==> config.mk <==
export PLATFORM = asap7
export DESIGN_NAME = vote_session_ctrl_flat
export DESIGN_NICKNAME = d
export VERILOG_FILES = /design/src/rtl/vote_session_ctrl_pkg.sv /design/src/rtl/vote_session_ctrl_if.sv /design/src/rtl/vote_session_ctrl_rr_arbiter.sv /design/src/rtl/vote_session_ctrl.sv /design/src/flat_wrapper.sv
export SDC_FILE = /design/constraint.sdc
export NUM_CORES = 1
export LEC_CHECK = 0
export ABC_CLOCK_PERIOD_IN_PS = 490
export BUFFER_PORTS_ARGS = -buffer_cell BUFx2_ASAP7_75t_R
export CAP_MARGIN = 10
export CELL_PAD_IN_SITES_DETAIL_PLACEMENT = 0
export CELL_PAD_IN_SITES_GLOBAL_PLACEMENT = 1
export CORE_UTILIZATION = 40
export CORNER = BC
export DETAILED_ROUTE_END_ITERATION = 10
export GPL_TIMING_DRIVEN = 0
export PLACE_DENSITY = 0.77
export SLEW_MARGIN = 20
export SYNTH_ARGS = -nofsm -noshare
export SYNTH_HDL_FRONTEND = slang
export SYNTH_HIERARCHICAL = 1
export SYNTH_MINIMUM_KEEP_SIZE = 0
export SYNTH_SLANG_ARGS = --single-unit
==> constraint.sdc <==
# times in ps, capacitances in fF
create_clock -name clk -period 490 [get_ports clk]
set_clock_uncertainty 5 [all_clocks]
set_input_delay 73.5 -clock clk [delete_from_list [all_inputs] [get_ports clk]]
set_output_delay 73.5 -clock clk [all_outputs]
set_load 2 [all_outputs]
==> src/rtl/vote_session_ctrl_pkg.sv <==
// rtl/vote_session_ctrl_pkg.sv - shared session state encoding and candidate width default
package vote_session_ctrl_pkg;
   typedef enum logic [1:0] {
      ST_IDLE   = 2'b00,
      ST_OPEN   = 2'b01,
      ST_DRAIN  = 2'b10,
      ST_CLOSED = 2'b11
   } session_state_t;

   localparam int CAND_W_DEFAULT = 2;
endpackage

==> src/rtl/vote_session_ctrl_if.sv <==
// rtl/vote_session_ctrl_if.sv - booth request/ack bundle and tally valid/ready handshake
interface vote_session_ctrl_if
   import vote_session_ctrl_pkg::*;
#(
   parameter int NUM_BOOTHS = 4,
   parameter int CAND_W     = CAND_W_DEFAULT
);
   logic [NUM_BOOTHS-1:0]        booth_req;
   logic [NUM_BOOTHS*CAND_W-1:0] booth_cand;
   logic [NUM_BOOTHS-1:0]        booth_ack;
   logic                         tally_valid;
   logic [CAND_W-1:0]            tally_cand;
   logic                         tally_ready;

   modport master (
      output booth_req, booth_cand, tally_ready,
      input  booth_ack, tally_valid, tally_cand
   );

   modport slave (
      input  booth_req, booth_cand, tally_ready,
      output booth_ack, tally_valid, tally_cand
   );
endinterface

==> src/rtl/vote_session_ctrl_rr_arbiter.sv <==
// rtl/vote_session_ctrl_rr_arbiter.sv - round-robin arbiter; search starts after the last granted index
module rr_arbiter #(
   parameter int N = 4
) (
   input  logic         clk,
   input  logic         rst,
   input  logic [N-1:0] req,
   input  logic         en,
   output logic [N-1:0] grant
);
   localparam int PW = (N > 1) ? $clog2(N) : 1;

   logic [PW-1:0] ptr;
   logic [PW-1:0] sel;
   logic          found;
   int            idx;

   always_comb begin
      grant = '0;
      sel   = ptr;
      found = 1'b0;
      idx   = 0;
      for (int k = 1; k <= N; k++) begin
         idx = int'(ptr) + k;
         if (idx >= N) idx = idx - N;
         if (en && !found && req[idx]) begin
            found      = 1'b1;
            grant[idx] = 1'b1;
            sel        = PW'(idx);
         end
      end
   end

   always_ff @(posedge clk or posedge rst) begin
      if (rst) ptr <= '0;
      else if (found) ptr <= sel;
   end
endmodule

==> src/rtl/vote_session_ctrl.sv <==
// rtl/vote_session_ctrl.sv - election phase FSM, per-booth lockout and single-vote tally handoff
module vote_session_ctrl
   import vote_session_ctrl_pkg::*;
#(
   parameter int NUM_BOOTHS = 4,
   parameter int CAND_W     = CAND_W_DEFAULT,
   parameter int MAX_VOTES  = 4095,
   parameter int CNT_W      = 12
) (
   input  logic              clk,
   input  logic              rst,
   input  logic              open_cmd,
   input  logic              close_cmd,
   input  logic              clear_cmd,
   vote_session_ctrl_if.slave bus,
   output logic              tally_clear,
   output logic [1:0]        state,
   output logic [CNT_W-1:0]  votes_accepted,
   output logic              cap_reached
);
   localparam logic [CNT_W-1:0] MAX_C = CNT_W'(MAX_VOTES);

   session_state_t        state_q;
   logic [NUM_BOOTHS-1:0] lockout;
   logic [NUM_BOOTHS-1:0] grant;
   logic [CAND_W-1:0]     grant_cand;
   logic [CNT_W-1:0]      cnt_next;
   logic                  issue_ok;
   logic                  handshake;

   assign state     = state_q;
   assign handshake = bus.tally_valid && bus.tally_ready;

   // tally_valid must be low, so the pending-vote term of the cap reduces to the counter alone
   assign issue_ok = (state_q == ST_OPEN) && !cap_reached && !bus.tally_valid &&
                     (votes_accepted < MAX_C);

   rr_arbiter #(.N(NUM_BOOTHS)) u_arb (
      .clk   (clk),
      .rst   (rst),
      .req   (bus.booth_req & ~lockout),
      .en    (issue_ok),
      .grant (grant)
   );

   always_comb begin
      grant_cand = '0;
      for (int i = 0; i < NUM_BOOTHS; i++)
         if (grant[i]) grant_cand = bus.booth_cand[i*CAND_W +: CAND_W];
   end

   always_comb begin
      cnt_next = votes_accepted;
      if (state_q == ST_CLOSED && clear_cmd) cnt_next = '0;
      else if (handshake && votes_accepted != MAX_C) cnt_next = votes_accepted + 1'b1;
   end

   always_ff @(posedge clk or posedge rst) begin
      if (rst) begin
         state_q         <= ST_IDLE;
         bus.booth_ack   <= '0;
         bus.tally_valid <= 1'b0;
         bus.tally_cand  <= '0;
         tally_clear     <= 1'b0;
         votes_accepted  <= '0;
         cap_reached     <= 1'b0;
         lockout         <= '0;
      end else begin
         bus.booth_ack  <= grant;
         lockout        <= (lockout & bus.booth_req) | grant;
         tally_clear    <= 1'b0;
         votes_accepted <= cnt_next;
         cap_reached    <= (cnt_next == MAX_C);

         if (|grant) begin
            bus.tally_valid <= 1'b1;
            bus.tally_cand  <= grant_cand;
         end else if (handshake) begin
            bus.tally_valid <= 1'b0;
         end

         case (state_q)
            ST_IDLE:   if (open_cmd && !close_cmd) state_q <= ST_OPEN;
            ST_OPEN:   if (close_cmd) state_q <= ST_DRAIN;
            // leave on the edge where the last vote drops, not one cycle later
            ST_DRAIN:  if (!bus.tally_valid || bus.tally_ready) state_q <= ST_CLOSED;
            ST_CLOSED: if (clear_cmd) begin
               state_q     <= ST_IDLE;
               tally_clear <= 1'b1;
            end
            default:   state_q <= ST_IDLE;
         endcase
      end
   end
endmodule

==> src/flat_wrapper.sv <==
// flat-port wrapper written by rule: the top's interface ports become plain ports
module vote_session_ctrl_flat import vote_session_ctrl_pkg::*;
#(
   parameter int NUM_BOOTHS = 4,
   parameter int CAND_W     = CAND_W_DEFAULT,
   parameter int MAX_VOTES  = 4095,
   parameter int CNT_W      = 12
)
  (clk, rst, open_cmd, close_cmd, clear_cmd, tally_clear, state, votes_accepted, cap_reached, bus_booth_req, bus_booth_cand, bus_tally_ready, bus_booth_ack, bus_tally_valid, bus_tally_cand);
  vote_session_ctrl_if #(.NUM_BOOTHS(NUM_BOOTHS), .CAND_W(CAND_W)) bus_i ();
  input  logic clk;
  input  logic rst;
  input  logic open_cmd;
  input  logic close_cmd;
  input  logic clear_cmd;
  output logic tally_clear;
  output logic [1:0] state;
  output logic [CNT_W-1:0] votes_accepted;
  output logic cap_reached;
  input wire logic [$bits(bus_i.booth_req)-1:0] bus_booth_req;
  input wire logic [$bits(bus_i.booth_cand)-1:0] bus_booth_cand;
  input wire logic [$bits(bus_i.tally_ready)-1:0] bus_tally_ready;
  output wire logic [$bits(bus_i.booth_ack)-1:0] bus_booth_ack;
  output wire logic [$bits(bus_i.tally_valid)-1:0] bus_tally_valid;
  output wire logic [$bits(bus_i.tally_cand)-1:0] bus_tally_cand;
  assign bus_i.booth_req = bus_booth_req;
  assign bus_i.booth_cand = bus_booth_cand;
  assign bus_i.tally_ready = bus_tally_ready;
  assign bus_booth_ack = bus_i.booth_ack;
  assign bus_tally_valid = bus_i.tally_valid;
  assign bus_tally_cand = bus_i.tally_cand;
  vote_session_ctrl #(.NUM_BOOTHS(NUM_BOOTHS), .CAND_W(CAND_W), .MAX_VOTES(MAX_VOTES), .CNT_W(CNT_W)) u_core (.clk(clk), .rst(rst), .open_cmd(open_cmd), .close_cmd(close_cmd), .clear_cmd(clear_cmd), .bus(bus_i), .tally_clear(tally_clear), .state(state), .votes_accepted(votes_accepted), .cap_reached(cap_reached));
endmodule
==> flow_metrics.tcl, run 1 <==
set metrics [dict create \
    holdBufCountCts 0 \
    drtIter0Drc 35 \
    wl_m2_um 221 \
    drt-total-wl_um 524 \
    setup_viol 0 \
    end_kind "flip-flop" \
    synth_xor_area_share_pct 3.616 \
    yosys-top-cells-area "DFFASRHQNx1, INVx1, AND2x2" \
    path_cells "OR5x1 > OR3x1 > AND5x1 > AND2x2 > OA211x2 > AO21x1 > AND3x1 > AO32x1 > AO32x1 > OR4x1 > NOR2x1 > AO21x1" \
    critical_path_arrival_ps 408 \
    worstRegToRegCells 12 \
    critPathRequiredTime_ps 508 \
    reg2reg_from "u_core/votes_accepted[6]" \
    min_path_type "in -> async" \
    wl_m3_um 230 \
    postCtsSetupBuffers 0 \
    dieArea_um2 103.1 \
    synthAdderAreaFrac_pct 0 \
    leakagePower_nw 17.23 \
    syn-cell-area_um2 26.61 \
    drv_slew 0 \
    cpMaxStageDelayCell "DFFASRHQNx1" \
    grt_use_total_pct 6.362 \
    ys.flop_type "DFFASRHQNx1" \
    core_region_area_um2 63.42 \
    clkTransAtPathRegs_ps 19 \
    ys_ff_latch 29 \
    r2r_setup_slack_ps 100 \
    cts_buffers 5 \
    synth.top_cell.area_share_pct 41.32 \
    yosysUniqueCellTypes 38 \
    clockBufferDepth 2 \
    grt_pass1_wl_um 832 \
    critPathKind "reg -> reg" \
    synth_comb_area_leader "simple AND/OR/NAND/NOR gates" \
    worstSetupStartpointType "flip-flop" \
    dr_wl_m4_um 55 \
    routed_via_density 5.970 \
    ant_nets 0 \
    port_buffers 40 \
    die_y_um 10.16 \
    area_growth_syn_to_layout_pct 24.06 \
    wl_per_cell_um 1.550 \
    dp_hpwl_um 404.1 \
    grt_pass1_vias 1806 \
    yosys_warnings 34 \
    fp-row-count 29 \
    drcViolationCount 0 \
    grt.overflow.total 0 \
    slowest_delay_ps 59 \
    firstDrtPassIters 2 \
    rsz0062_at_grt "false" \
    final_layout_size_suffix_gt1_share_pct 35.36 \
    worst_pin_slew_ps 174.8 \
    synth_compound_area_share_pct 15.67 \
    syn_inst 206 \
    clock-root-buffer "BUFx2" \
    clk_latency_ps 36 \
    layout_min_cycle_time_ps 390.0 \
    pin_count 41 \
    gp_congestion 0.5694 \
    relSlewSlack_pct 45.37 \
    cts_sinks 29 \
    synth_seq_area_share_pct 41.32 \
    final_nets 298 \
    max_cap_violations 0 \
    via_count 2018 \
    tritoncts "built" \
    fp.dieW_um 10.16 \
    avgSynthCellArea_um2 0.1292 \
    ir_drop_uv 2119 \
    period_share_pct 79.60 \
    initial_utilization_pct 41.95 \
    cts_resized 0 \
    async_reset_ff_share_pct 100.0 \
    critPathBufInv 0 \
    tns_ps 0 \
    total_power_w 0.0004235 \
    synthTopCellsByCount "INVx1, DFFASRHQNx1, AND2x2" \
    grt_max_degree 28 \
    status "finished clean" \
    worst_r2r_endpoint "u_core/bus.tally_cand[0]" \
    post_synth_and_or_nand_nor_area_fraction_pct 29.64 \
    report.final.hold_viol_count 0 \
    power_density_nw_per_um2 12830 \
    worstPathMaxFanout 6 \
    cts.htree.levels 2 \
    synth_top_area_cell "DFFASRHQNx1" \
    num_antenna_cells 0 \
    yosysMostFrequentCell "INVx1" \
    max_freq_mhz 2564 \
    path_delay_family "simple AND/OR/NAND/NOR gates" \
]
routing by layer:
layer  share of wire (%)  track usage, %
M2                    42           15.30
M3                    44           11.52
M4                    10           2.498
M5                   3.2           2.015
M6                     0               0
M7                     0               0
cell families (layout without fill, tap and decap cells):
logic type,count (synthesis),count (layout)
AO/OA/AOI/OAI,38,38
XOR/XNOR,6,6
buffers and inverters,49,96
flip-flops,29,29
other,2,29
AND/OR/NAND/NOR,82,82
power breakdown:
group           total, W  internal (W)  leakage, nW  switching, W
sequential      0.000130      0.000107         3.08     0.0000226
combinational   0.000239      0.000119         13.7      0.000120
clock          0.0000547     0.0000254        0.413     0.0000293
total           0.000423      0.000251         17.2      0.000172
flip-flops by register name, summed over array words and instances (netlist names):
register	cells
u_core/votes_accepted	12
u_core/bus.booth_ack	4
u_core/lockout	4
u_core/bus.tally_cand	2
u_core/state	2
u_core/u_arb/ptr	2
u_core/bus.tally_valid	1
u_core/cap_reached	1
u_core/tally_clear	1
layout by cell type, fill, tap and decap left out:
cell type    instances
AO22x1               1
AO222x2              1
TIEHIx1             29
NOR2x1               6
OA22x2               2
BUFx2               48
AND4x1               3
OA21x2               1
DFFASRHQNx1         29
AND5x1               4
AND3x2               1
OR2x2                3
AO21x1              19
OR5x1                1
OR4x2                1
AND2x2              20
BUFx6f               1
NAND2x1              8
OA33x2               1
AO32x1               2
XNOR2x2              6
BUFx3                1
AND3x1              13
NOR2x2               1
INVx2                2
AOI22x1              1
NOR3x1               1
OAI21x1              2
AOI211x1             2
OA211x2              3
OR4x1                4
OR3x1               11
AND5x2               1
OR3x2                2
INVx1               42
AND4x2               2
AOI21x1              3
BUFx8                2
per-stage QoR:
stage | hold slack, ps | area, um2 | utilization, % | cells | setup WS (ps)
floorplan | 37.02 | 27.79 | - | 233 | 128.4
global placement | 39.73 | 32.40 | 51.08 | 331 | 105.6
detailed placement | 40.08 | 32.40 | 51.08 | 331 | 106.4
CTS | 27.77 | 33.01 | 52.05 | 338 | 101.8
global route | 27.13 | 33.01 | 52.05 | 338 | 89.59
finish | 28.90 | 33.01 | 52.05 | 338 | 99.98
how the worst max path moves through the flow:
stage / from / to / slack [ps] / cells after the start
2_1_floorplan: u_core/votes_accepted[6] / u_core/bus.tally_cand[0] / 128 / 14
3_3_place_gp: u_core/votes_accepted[6] / u_core/bus.tally_cand[0] / 106 / 12
3_5_place_dp: u_core/votes_accepted[6] / u_core/bus.tally_cand[0] / 106 / 12
4_1_cts: u_core/votes_accepted[6] / u_core/bus.tally_cand[0] / 102 / 12
5_1_grt: u_core/votes_accepted[6] / u_core/bus.tally_cand[1] / 90 / 12
6_report: u_core/votes_accepted[6] / u_core/bus.tally_cand[0] / 100 / 12
layout make-up:
type | instances | area (um2)
well taps | 58 | 1.691
flip-flops and latches | 29 | 10.99
repair buffers | 40 | 2.916
multi-input cells | 126 | 13.02
fillers | 386 | 30.41
clock buffers | 7 | 0.6124
tie cells | 29 | 1.268
plain buffers | 5 | 0.5540
inverters | 44 | 1.954
Power figures use the tool's default switching activity.
==> inputs of run 2 (changes only) <==
Settings changed: ABC_AREA set to 1, ABC_CLOCK_PERIOD_IN_PS 490 to 350, PLACE_DENSITY 0.77 to 0.78.
Clock period 490 ps to 350 ps, I/O delays scaled along.
==> run 2 against run 1 <==
  * Die area increased by 23%
  * Total power increased by 93%
  * Via count increased by 19%
  * Non-clock buffer count increased by 16
  * Synthesized area increased by 29%
  * Fmax increased by 16%
  * Largest power group unchanged
==> flow_metrics.tcl, run 2 <==
set metrics [dict create \
    worstSetupStartpointType "flip-flop" \
    grt_pass1_vias 2372 \
    report.final.hold_viol_count 0 \
    num_antenna_cells 0 \
    drv_slew 0 \
    via_count 2411 \
    grtUsagem3_pct 12.79 \
    cts_buffers 5 \
    yosys_warnings 34 \
    ant_nets 0 \
    syn_inst 273 \
    worstPathMaxFanout 6 \
    ys.flop_type "DFFASRHQNx1" \
    final_cell_mix "INVx1, BUFx2, NOR2x1, DFFASRHQNx1, TIEHIx1" \
    grt.overflow.total 0 \
    crit_cells 17 \
    final_common_cell "INVx1" \
    critPathRequiredTime_ps 371 \
    clk_latency_ps 36 \
    reg2reg_from "u_core/votes_accepted[3]" \
    path_cells "NOR2x2 > NAND2x2 > NOR2x2 > NAND2x2 > AND5x1 > BUFx3 > OAI21x1 > OAI21x1 > BUFx3 > NOR3x1 > NOR2x1 > NAND2x2 > INVx2 > AND3x1 > AO21x1 > AO21x1 > AO221x1" \
    port_buffers 40 \
    finish.utilization_pct 52.19 \
    dr_wl_m4_um 36 \
    path_delay_family "simple AND/OR/NAND/NOR gates" \
    clockBufferDepth 2 \
    dp_worst_setup_slack_ps -33.67 \
    top_register "u_core/votes_accepted" \
    cpMaxStageDelayCell "DFFASRHQNx1" \
    max_freq_mhz 2961 \
    m2_usage_pct 14.13 \
    dieArea_um2 126.5 \
    ir_drop_uv 4028 \
    leakagePower_nw 23.24 \
    grt.m4_usage_pct 1.549 \
    yosysUniqueCellTypes 30 \
    async_reset_ff_share_pct 100.0 \
    fp.dieW_um 11.25 \
    core_region_area_um2 81.79 \
    synth.top_cell.area_share_pct 32.13 \
    drcViolationCount 0 \
    firstDrtPassIters 2 \
    worst_pin_slew_ps 177.1 \
    drtIter0Drc 25 \
    grt_use_total_pct 6.324 \
    worst_r2r_endpoint "u_core/bus.tally_cand[0]" \
    pin_count 41 \
    cts_sinks 29 \
    power_density_nw_per_um2 19130 \
    grt_pass1_wl_um 1040 \
    critPathKind "reg -> reg" \
    dp.cells 406 \
    status "finished clean" \
    top_usage_layer "M2" \
    avgSynthCellArea_um2 0.1253 \
    final_nets 381 \
    cpMostUsedCell "NAND2x2" \
    cp-startpoint "u_core/votes_accepted[3]" \
    crit_end "u_core/bus.tally_cand[0]" \
    drt-total-wl_um 615 \
    critPathBufInv 3 \
    holdBufCountCts 0 \
    setup_ws_ps 12.33 \
    tritoncts "built" \
    period_share_pct 96.48 \
    ys_ff_latch 29 \
    yosys-top-cells-area "DFFASRHQNx1, NOR2x1, AOI21x1" \
    final_cells 430 \
    dp_hpwl_um 501.4 \
    yosysMostFrequentCell "INVx1" \
    layout_min_cycle_time_ps 337.7 \
    grt_max_degree 28 \
    largest_register_ff_count 12 \
    min_path_type "in -> async" \
    top_regs "u_core/votes_accepted (12), u_core/bus.booth_ack (4), u_core/lockout (4)" \
    worstRegToRegCells 17 \
    cts.htree.levels 2 \
    relSlewSlack_pct 44.66 \
    area_growth_syn_to_layout_pct 24.76 \
    routed_via_density 5.607 \
    synth_seq_area_share_pct 32.13 \
    fp-row-count 33 \
    end_kind "flip-flop" \
    slowest_delay_ps 51 \
    synthTopCellsByCount "INVx1, NOR2x1, DFFASRHQNx1" \
    wl_m2_um 244 \
    max_cap_violations 0 \
    clkTransAtPathRegs_ps 22 \
    clock-root-buffer "BUFx2" \
    critical_path_arrival_ps 359 \
    r2r_setup_slack_ps 12 \
    wl_m3_um 307 \
    synth_top_area_cell "DFFASRHQNx1" \
    syn-cell-area_um2 34.22 \
    setup_viol 0 \
    final_layout_size_suffix_gt1_share_pct 33.52 \
    die_y_um 11.25 \
    tns_ps 0 \
    gp_congestion 0.5663 \
    initial_utilization_pct 41.84 \
    wl_per_cell_um 1.430 \
]
run 2: cell type report:
class / count / area, um2
tie cells: 29 / 1.268
fillers: 488 / 39.10
multi-input cells: 179 / 19.89
plain buffers: 5 / 0.6998
inverters: 58 / 2.697
well taps: 66 / 1.925
repair buffers: 56 / 4.316
flip-flops and latches: 29 / 10.99
clock buffers: 8 / 0.9040
run 2: cell families (layout without fill, tap and decap cells):
| kind of cell | count (synthesis) | count (layout) | synth area share, % |
|---|---|---|---|
| AND/OR/NAND/NOR | 120 | 120 | 37.88 |
| buffers and inverters | 63 | 127 | 9.842 |
| AO/OA/AOI/OAI | 53 | 53 | 17.09 |
| flip-flops | 29 | 29 | 32.13 |
| XOR/XNOR | 6 | 6 | 2.812 |
| other | 2 | 29 | 0.2556 |
run 2: power breakdown:
part	total, W	internal [W]	switching [W]	leakage (nW)
Combinational	0.000528	0.000215	0.000313	19.4
Clock	0.000106	0.0000612	0.0000447	0.718
Sequential	0.000183	0.000157	0.0000255	3.11
Total	0.000817	0.000433	0.000383	23.2
run 2: stage by stage:
step / area [um2] / total power (W) / hold slack, ps
4_1_cts: 41.70 / 0.0008135 / 5.393
6_report: 42.69 / 0.0008167 / 6.499
5_1_grt: 42.69 / 0.0008509 / 3.954
3_3_place_gp: 40.27 / 0.0006943 / 43.31
2_1_floorplan: 35.43 / 0.0006253 / 34.39
3_5_place_dp: 40.27 / 0.0006970 / 43.85
run 2: worst min path at each step:
stage                                 start                   to  slack (ps)  cells past startpoint
after global placement    u_core/lockout[0]    u_core/lockout[0]          43                      2
after CTS                               rst  u_core/u_arb/ptr[0]           5                      2
after detailed placement  u_core/lockout[1]    u_core/lockout[1]          44                      2
final                                   rst  u_core/u_arb/ptr[0]           6                      2
after floorplan                         rst  u_core/u_arb/ptr[0]          34                      1
after global routing                    rst  u_core/u_arb/ptr[0]           4                      2
run 2: metal layers:
| metal | part of all wire [%] | up-vias |
|---|---|---|
| M1 | - | 994 |
| M2 | 40 | 1309 |
| M3 | 50 | 80 |
| M4 | 5.9 | 28 |
| M5 | 4.4 | 0 |
| M6 | 0 | 0 |
| M7 | 0 | - |
run 2: what timing repair did:
item | CTS | global route
resized for setup | 0 | 2
pin swaps | 2 | 4
endpoints found under the setup margin | 3 | 2
setup buffers | 6 | 10
